[src/rtl/inst_fetch.sv]
// Program-counter / fetch sequencer for the 9-bit 3BC core: drives the instruction ROM address,
// runs the Start/Done program handshake and counts retired fetches.
module inst_fetch #(
    parameter int              PC_W       = 10,
    parameter int              OFF_W      = 8,
    parameter logic [PC_W-1:0] START_ADDR = '0,
    parameter int              CNT_W      = 16
) (
    input  logic             Clk,
    input  logic             Reset,
    input  logic             Start,
    input  logic             Stall,
    input  logic             BranchEn,
    input  logic             BranchAbs,
    input  logic [PC_W-1:0]  Target,
    input  logic [OFF_W-1:0] Offset,
    input  logic             HaltReq,
    output logic [PC_W-1:0]  InstAddress,
    output logic             FetchValid,
    output logic             Done,
    output logic [CNT_W-1:0] FetchCount
);

    typedef enum logic [1:0] {
        IDLE   = 2'd0,
        ARMED  = 2'd1,
        RUN    = 2'd2,
        HALTED = 2'd3
    } state_t;

    state_t            state, next_state;
    logic [PC_W-1:0]   pc, next_pc;
    logic [CNT_W-1:0]  fetch_cnt, next_cnt;
    logic              done_q, next_done;
    logic [PC_W-1:0]   offset_ext;
    logic              halt_accept;
    logic              advance;

    // Relative offsets are two's complement; the sum wraps modulo 2**PC_W.
    assign offset_ext  = {{(PC_W-OFF_W){Offset[OFF_W-1]}}, Offset};
    assign halt_accept = (state == RUN) && !Start && !Stall && HaltReq;
    assign advance     = (state == RUN) && !Start && !Stall && !HaltReq;

    // NOTE: sequential state uses non-blocking assignments so every register samples
    // pre-edge values, independent of block ordering.
    always_ff @(posedge Clk) begin
        if (Reset) begin
            state     <= IDLE;
            pc        <= START_ADDR;
            fetch_cnt <= '0;
            done_q    <= 1'b0;
        end else begin
            state     <= next_state;
            pc        <= next_pc;
            fetch_cnt <= next_cnt;
            done_q    <= next_done;
        end
    end

    // NOTE: each combinational block assigns a default first so no path leaves a
    // variable unassigned, which would otherwise infer a latch.
    always_comb begin
        next_state = state;
        if (Start) begin
            next_state = ARMED;
        end else begin
            case (state)
                IDLE:    next_state = IDLE;
                ARMED:   next_state = RUN;
                RUN:     if (!Stall && HaltReq) next_state = HALTED;
                HALTED:  next_state = HALTED;
                default: next_state = IDLE;
            endcase
        end
    end

    // Datapath: PC, fetch counter and registered Done.
    always_comb begin
        next_pc   = pc;
        next_cnt  = fetch_cnt;
        next_done = 1'b0;
        if (Start || state == IDLE || state == ARMED) begin
            next_pc  = START_ADDR;
            next_cnt = '0;
        end else if (advance) begin
            if (BranchEn && BranchAbs)
                next_pc = Target;
            else if (BranchEn)
                next_pc = pc + offset_ext;
            else
                next_pc = pc + PC_W'(1);
            if (fetch_cnt != {CNT_W{1'b1}})
                next_cnt = fetch_cnt + CNT_W'(1);
        end
        if (halt_accept || (state == HALTED && !Start))
            next_done = 1'b1;
    end

    always_comb begin
        InstAddress = pc;
        FetchValid  = (state == RUN) && !Stall;
        Done        = done_q;
        FetchCount  = fetch_cnt;
    end

endmodule

[config.mk]
export PLATFORM = asap7
export DESIGN_NAME = inst_fetch
export DESIGN_NICKNAME = d
export VERILOG_FILES = /design/src/rtl/inst_fetch.sv
export SDC_FILE = /design/constraint.sdc
export NUM_CORES = 1
export LEC_CHECK = 0
export BUFFER_PORTS_ARGS = -buffer_cell BUFx2_ASAP7_75t_R
export CAP_MARGIN = 20
export CORE_MARGIN = 1.2
export CORE_UTILIZATION = 55
export CORNER = BC
export DETAILED_ROUTE_END_ITERATION = 10
export PLACE_DENSITY = 0.83
export SLEW_MARGIN = 30
export SYNTH_ARGS = -nofsm -noshare
export SYNTH_HDL_FRONTEND = slang
export SYNTH_SLANG_ARGS = --single-unit
[constraint.sdc]
# times in ps, capacitances in fF
create_clock -name Clk -period 310 [get_ports Clk]
set_input_delay 31 -clock Clk [delete_from_list [all_inputs] [get_ports Clk]]
set_output_delay 31 -clock Clk [all_outputs]
set_load 10 [all_outputs]
==> results_dict.tcl, run 1 <==
set metrics [dict create \
    status "finished, final reports clean" \
    end_kind "flip-flop" \
    clockBufferDepth 2 \
    mostFrequentLayoutCell "BUFx2" \
    clk_latency_ps 37 \
    synth.distinct_cells 35 \
    critical_path_depth 8 \
    seq_area_frac_synth 0.2922 \
    maxCapViolCount 0 \
    fmax_mhz 3736 \
    clkPwrFrac 0.411 \
    vias 2271 \
    fin_nets 318 \
    place_hpwl_um 444.8 \
    syn_avg_cell_area_um2 0.1216 \
    numClockSinks 29 \
    min_path_type "input port to flip-flop" \
    setup_viol 0 \
    holdPathStages 2 \
    vdd_drop_max_mv 2.199 \
    numPortBuffers 52 \
    rsz0062_at_grt "no" \
    synth_top_area_share 0.2922 \
    grt_usage 0.07588 \
    drt-pass1-iter-count 3 \
    grt-ovfl-total 0 \
    tightest_slew_ps 110.6 \
    required_ps 339 \
    ant_nets 0 \
    die_y_um 9.654 \
    power_frac_comb 0.120 \
    clkTransAtPathRegs_ps 22 \
    path_class "flip-flop to flip-flop" \
    crit_buf_inv 0 \
    max_stage_delay_ps 49 \
    drc_errors 0 \
    slew_viol_final 0 \
    grt_pass1_wl_um 900 \
    timing.setup.tns_ps 0 \
    drt-vias-per-instance 6.602 \
    synth.area.top_cells "DFFHQNx1, XNOR2x2, INVx1" \
    wl_um 559 \
    synth.largest_area_cell "DFFHQNx1" \
    power_leakage_nw 23.56 \
    htree_levels 2 \
    utilization 0.6906 \
    place.gp.congestion 0.5325 \
    synth-seq-cells 29 \
    ys.warnings.count 1 \
    rr_worst_depth 8 \
    fp-row-count 26 \
    start_kind "flip-flop" \
    cp_top_family "simple AND/OR/NAND/NOR gates" \
    layout-drive-gt1-share 0.4658 \
    postCtsResizedCells 0 \
    m4_usage 0.03108 \
    syn_inst 238 \
    power.switching_mw 0.07035 \
    m2_usage 0.1533 \
    synthFlopType "DFFHQNx1" \
    dieArea_um2 93.20 \
    worstPathArrival_ps 297 \
    period_share 0.8635 \
    die_w_um 9.654 \
    grt-busiest-layer "M2" \
    cpMaxStageDelayCell "DFFHQNx1" \
    ys_async_sr_fraction 0 \
    grt_pass1_vias 2123 \
    path_max_fanout 6 \
    wl_per_cell_um 1.625 \
    cts_inserted_buffers 5 \
    whs_ps 0.8466 \
    pwr-share-seq 0.469 \
    finalHoldViolations 0 \
    postCtsSetupBuffers 0 \
    root_buffer "BUFx2" \
    intPower_mw 0.2307 \
    grt_use_m3 0.1519 \
    synthesis.area_um2 28.94 \
    drtIter0Drc 34 \
    swShare 0.2336 \
    cts_tree "built" \
    io_pins 53 \
    cp_cell_sequence "OR4x1 -> OR4x1 -> OR3x2 -> OR3x2 -> OR2x6 -> OR3x1 -> NAND2x1 -> AND3x2" \
    min_period_ps 267.7 \
    insertedDiodeCount 0 \
    grt_max_degree 25 \
    initial_core_util 0.5740 \
    powerDensity_nw_per_um2 8649 \
    layout_common_cells "BUFx2, INVx1, DFFHQNx1" \
    max-slew-margin-rel 0.6545 \
    cts_hold_buf 0 \
    finClkSkew_ps 3.148 \
    core_um2 50.42 \
    synthToLayoutAreaGrowth_pct 20.30 \
    syn_nets 264 \
]
worst reg2reg max path, stage by stage (launching register included):
cell and delay (ps):
DFFHQNx1 49, OR4x1 36, OR4x1 35, OR3x2 28
OR3x2 33, OR2x6 24, OR3x1 25, NAND2x1 9
AND3x2 21
worst paths after layout:
path                    end  slack (ps)           start
max          FetchCount[14]          42   FetchCount[3]
min                state[0]         0.8           Reset
max reg2reg  FetchCount[14]          42   FetchCount[3]
min reg2reg  FetchCount[15]          41  FetchCount[15]
power groups by stage:
stage                     clock (mW)  sequential (mW)  combinational [mW]
after global routing           0.127            0.141              0.0377
final                          0.124            0.141              0.0361
after global placement             0            0.147              0.0357
after floorplan                    0            0.147              0.0248
after detailed placement           0            0.147              0.0360
after CTS                      0.124            0.141              0.0361
final cells by class:
| class | count | area [µm²] |
|---|---|---|
| inverters | 35 | 1.531 |
| repair buffers | 55 | 4.053 |
| well taps | 52 | 1.516 |
| multi-input cells | 166 | 18.34 |
| flip-flops and latches | 29 | 8.456 |
| clock buffers | 7 | 0.9185 |
| fillers | 310 | 15.60 |
synthesized netlist by cell type, drive strengths merged (2+ instances only):
| cell | n |
|---|---|
| INV | 35 |
| DFFHQN | 29 |
| AND3 | 16 |
| XNOR2 | 16 |
| AO21 | 15 |
| OR3 | 15 |
| AND2 | 13 |
| OA211 | 13 |
| NAND2 | 12 |
| NOR2 | 10 |
| OR2 | 10 |
| OAI21 | 9 |
| BUF | 8 |
| OA21 | 7 |
| AO32 | 5 |
| AOI21 | 4 |
| AOI211 | 3 |
| OR4 | 3 |
| AND4 | 2 |
| AO22 | 2 |
| AO31 | 2 |
| MAJ | 2 |
state kept, by name, indices dropped and copies added, names as in the netlist:
signal       count
FetchCount      16
InstAddress     10
state            2
Done             1
cell families after synthesis:
| kind of cell | count (synthesis) | synth area share |
|---|---|---|
| and+or+nand+nor | 84 | 0.2725 |
| AOI/OAI and AO/OA | 62 | 0.2509 |
| buffers and inverters | 43 | 0.07406 |
| DFF | 29 | 0.2922 |
| xor gates and xnor gates | 17 | 0.09421 |
| adders and majority gates | 3 | 0.01612 |
per-stage QoR:
step | instances | area [µm²] | setup slack [ps] | power [mW]
floorplan | 238 | 28.94 | 17.08 | 0.1717
global placement | 337 | 33.90 | 37.71 | 0.1827
detailed placement | 337 | 33.90 | 33.38 | 0.1830
CTS | 344 | 34.82 | 44.58 | 0.3014
global route | 344 | 34.82 | 36.52 | 0.3062
finish | 344 | 34.82 | 42.30 | 0.3011
layer usage:
layer	wire length (µm)	share of wire
M7	0	0
M6	0	0
M5	36	0.064
M4	53	0.095
M3	266	0.48
M2	202	0.36
Note: power is estimated with default switching activity, not from simulation.
==> run 2, diff against run 1 <==
PLACE_DENSITY = 0.84   (was 0.83)
==> results_dict.tcl, run 2 (same netlist as run 1, synthesis figures left out) <==
set metrics [dict create \
    fmax_mhz 3776 \
    die_y_um 9.654 \
    initial_core_util 0.5740 \
    power_frac_comb 0.118 \
    dieArea_um2 93.20 \
    maxCapViolCount 0 \
    finClkSkew_ps 3.543 \
    worstPathArrival_ps 298 \
    final_cells 346 \
    start_kind "flip-flop" \
    reg2reg_setup_slack_ps 45 \
    max_stage_delay_ps 49 \
    synthToLayoutAreaGrowth_pct 20.81 \
    grt-ovfl-total 0 \
    cp_cell_sequence "OR4x1 -> OR4x1 -> OR3x2 -> OR3x2 -> OR2x6 -> OR3x1 -> NAND2x1 -> AND3x2" \
    clkTransAtPathRegs_ps 25 \
    fin_nets 319 \
    drtIter0Drc 33 \
    path_max_fanout 6 \
    grt_usage 0.07681 \
    required_ps 343 \
    die_w_um 9.654 \
    wl_um 557 \
    min_period_ps 264.8 \
    cp_top_family "simple AND/OR/NAND/NOR gates" \
    drt-vias-per-instance 6.549 \
    io_pins 53 \
    postCtsSetupBuffers 0 \
    core_um2 50.42 \
    end_kind "flip-flop" \
    critical_path_depth 8 \
    grt_pass1_wl_um 914 \
    max-slew-margin-rel 0.6548 \
    timing.setup.tns_ps 0 \
    drc_errors 0 \
    cts_inserted_buffers 5 \
    min_path_type "input port to flip-flop" \
    ant_nets 0 \
    grt_max_degree 25 \
    layout-drive-gt1-share 0.4694 \
    status "finished, final reports clean" \
    slew_viol_final 0 \
    dp.cells 337 \
    rr_endpoint "FetchCount[14]" \
    finalHoldViolations 0 \
    pwr-share-seq 0.461 \
    powerDensity_nw_per_um2 8767 \
    place_hpwl_um 444.3 \
    intPower_mw 0.2326 \
    numClockSinks 29 \
    period_share 0.8542 \
    root_buffer "BUFx2" \
    vdd_drop_max_mv 3.502 \
    power_leakage_nw 23.65 \
    insertedDiodeCount 0 \
    wl_per_cell_um 1.610 \
    drt-pass1-iter-count 4 \
    place.gp.congestion 0.5306 \
    tightest_slew_ps 110.5 \
    numPortBuffers 52 \
    vias 2266 \
    htree_levels 2 \
    cts_tree "built" \
    power.switching_mw 0.07391 \
    path_class "flip-flop to flip-flop" \
    swShare 0.2411 \
    largest_reg_flops 16 \
    clkPwrFrac 0.421 \
    fp-row-count 26 \
    rr_worst_depth 8 \
    postCtsResizedCells 0 \
    holdPathStages 3 \
    setup_viol 0 \
    clockBufferDepth 2 \
    mostFrequentLayoutCell "BUFx2" \
    r2r_start "FetchCount[3]" \
    layout_common_cells "BUFx2, INVx1, DFFHQNx1" \
    grt_pass1_vias 2142 \
    crit_buf_inv 0 \
    cp-endpoint "FetchCount[14]" \
    clk_latency_ps 38 \
    rsz0062_at_grt "no" \
    cpMaxStageDelayCell "DFFHQNx1" \
    critical_path.startpoint "FetchCount[3]" \
]
run 2: cell count changes in the layout (fill, tap and decap cells not counted), sizes merged:
cell	change
BUF	+1
INV	+1
run 2: worst min-delay path: cells and delay by family:
kind,cells,cell delay (ps)
buf+inv,2,23
simple gates,1,8
run 2: power groups by stage:
stage                     registers (mW)  clock network (mW)  logic, mW
after floorplan                    0.147                   0     0.0248
after global placement             0.147                   0     0.0357
after detailed placement           0.147                   0     0.0359
after CTS                          0.141               0.131     0.0363
after global routing               0.141               0.135     0.0378
final                              0.141               0.129     0.0362
run 2: cell type report:
| class | instances | area [µm²] |
|---|---|---|
| Clock inverter | 1 | 0.07290 |
| Timing Repair Buffer | 56 | 4.126 |
| Inverter | 35 | 1.531 |
| Sequential cell | 29 | 8.456 |
| Clock buffer | 7 | 0.9185 |
| Fill cell | 286 | 15.45 |
| Tap cell | 52 | 1.516 |
| Multi-Input combinational cell | 166 | 18.34 |
run 2: timing repair:
action | CTS | global route
endpoints found under the hold margin | 1 | 0
hold buffers | 1 | 0
endpoints found under the setup margin | 0 | 0
run 2: worst min path at each step:
stage / startpoint / end / slack (ps)
floorplan: Reset / state[0] / 27
global placement: FetchCount[15] / FetchCount[15] / 39
detailed placement: FetchCount[15] / FetchCount[15] / 39
CTS: Reset / state[0] / 11
global route: Reset / state[0] / 10
finish: Reset / state[0] / 12
run 2: through the flow:
stage	utilization	hold slack, ps	power [mW]	worst slack [ps]	area [µm²]
finish	0.6935	11.74	0.3065	45.19	34.96
global route	0.6935	9.871	0.3138	36.80	34.96
CTS	0.6935	10.73	0.3082	46.55	34.96
detailed placement	0.6724	39.25	0.1830	33.76	33.90
global placement	0.6724	39.23	0.1827	37.81	33.90
floorplan	-	27.32	0.1717	17.08	28.94
run 2: per-layer routing:
| layer | up-vias | wire (µm) | global-route usage |
|---|---|---|---|
| M1 | 922 | - | - |
| M2 | 1181 | 199 | 0.1583 |
| M3 | 128 | 274 | 0.1530 |
| M4 | 35 | 56 | 0.03288 |
| M5 | 0 | 27 | 0.02907 |
| M6 | 0 | 0 | 0 |
| M7 | - | 0 | 0 |
==> run 3, diff against run 2 <==
CORE_UTILIZATION = 50   (was 55)
PLACE_DENSITY = 0.78   (was 0.84)
==> results_dict.tcl, run 3 (same netlist as run 1, synthesis figures left out) <==
set metrics [dict create \
    grt_usage 0.06975 \
    fillers 335 \
    htree_levels 2 \
    fin_nets 319 \
    numClockSinks 29 \
    fp-row-count 27 \
    register_area_um2 8.456 \
    drt-vias-per-instance 6.486 \
    grt_pass1_wl_um 906 \
    path_class "flip-flop to flip-flop" \
    drt-pass1-iter-count 3 \
    dieArea_um2 100.2 \
    vias 2257 \
    fmax_mhz 3754 \
    multiInputGateArea_um2 18.34 \
    min_path_type "input port to flip-flop" \
    clkTransAtPathRegs_ps 23 \
    place.gp.congestion 0.5231 \
    numPortBuffers 52 \
    wl_per_cell_um 1.615 \
    finalHoldViolations 0 \
    start_kind "flip-flop" \
    rr_worst_depth 8 \
    reg2reg_setup_slack_ps 44 \
    cts_tree "built" \
    synthToLayoutAreaGrowth_pct 21.01 \
    finClkSkew_ps 2.784 \
    critical_path_depth 8 \
    grt-ovfl-total 0 \
    powerDensity_nw_per_um2 8765 \
    pre_cts_slack_ps 33.87 \
    ant_nets 0 \
    cpMaxStageDelayCell "DFFHQNx1" \
    layout-drive-gt1-share 0.4694 \
    mostFrequentLayoutCell "BUFx2" \
    status "finished, final reports clean" \
    period_share 0.8593 \
    vdd_drop_max_mv 2.899 \
    rsz0062_at_grt "no" \
    whs_ps 12.31 \
    path_max_fanout 6 \
    wl_um 562 \
    crit_buf_inv 0 \
    tightest_slew_ps 110.4 \
    max_stage_delay_ps 49 \
    initial_core_util 0.5251 \
    root_buffer "BUFx2" \
    layout_common_cells "BUFx2, INVx1, DFFHQNx1" \
    place_hpwl_um 450.5 \
    critical_path.startpoint "FetchCount[3]" \
    holdPathStages 3 \
    end_kind "flip-flop" \
    slew_viol_final 0 \
    cp_top_family "simple AND/OR/NAND/NOR gates" \
    grt_max_degree 25 \
    maxCapViolCount 0 \
    worstPathArrival_ps 296 \
    setup_viol 0 \
    postCtsResizedCells 0 \
    largest_reg_flops 16 \
    clk_latency_ps 37 \
    min_period_ps 266.4 \
    timing.setup.tns_ps 0 \
    required_ps 339 \
    die_y_um 10.01 \
    drc_errors 0 \
    p_total_mw 0.3070 \
    r2r_start "FetchCount[3]" \
    grt_pass1_vias 2185 \
    min_from "Reset" \
    io_pins 53 \
    postLayoutSetupSlackWorst_ps 43.61 \
    max-slew-margin-rel 0.6549 \
    core_um2 55.11 \
    die_w_um 10.01 \
    clockBufferDepth 2 \
    cp_cell_sequence "OR4x1 -> OR4x1 -> OR3x2 -> OR3x2 -> OR2x6 -> OR3x1 -> NAND2x1 -> AND3x2" \
    cts_inserted_buffers 5 \
    drtIter0Drc 23 \
    insertedDiodeCount 0 \
    power_leakage_nw 23.65 \
]
-- run 3: cell counts in the layout (fill, tap and decap cells not counted) --
No cell type changed its count.
-- run 3: worst paths after layout --
path,to
min,state[0]
min reg2reg,FetchCount[15]
max,FetchCount[14]
max reg2reg,FetchCount[14]
-- run 3: layout make-up --
cell class	count	share of cell area
well taps	54	0.04496
flip-flops and latches	29	0.2415
multi-input cells	166	0.5237
clock inverters	1	0.002082
repair buffers	56	0.1178
clock buffers	7	0.02623
inverters	35	0.04371
-- run 3: layer usage --
metal / track usage / vias up / routed length, µm
M1: - / 922 / -
M6: 0 / 0 / 0
M7: 0 / - / 0
M4: 0.03003 / 36 / 50
M3: 0.1401 / 113 / 268
M5: 0.03076 / 0 / 31
M2: 0.1384 / 1186 / 212
-- run 3: metrics by stage --
stage                     instances  area, µm²  utilization
after floorplan                 238      28.94            -
after global placement          339      33.96       0.6161
after detailed placement        339      33.96       0.6161
after CTS                       347      34.95       0.6341
after global routing            348      35.02       0.6355
final                           348      35.02       0.6355
-- run 3: timing repair --
item	CTS	global route
endpoints found under the hold margin	0	1
setup buffers	0	0
hold buffers	0	1
-- run 3: worst register-to-register path, stage by stage (launching register included) --
cell      delay [ps]
DFFHQNx1          49
OR4x1             36
OR4x1             35
OR3x2             28
OR3x2             33
OR2x6             24
OR3x1             24
NAND2x1            9
AND3x2            21
-- run 3: where the power goes --
part           leakage [nW]  internal [mW]  switching (mW)
registers              4.78          0.140        0.000837
clock network         0.810         0.0738          0.0555
logic                  18.1         0.0184          0.0180
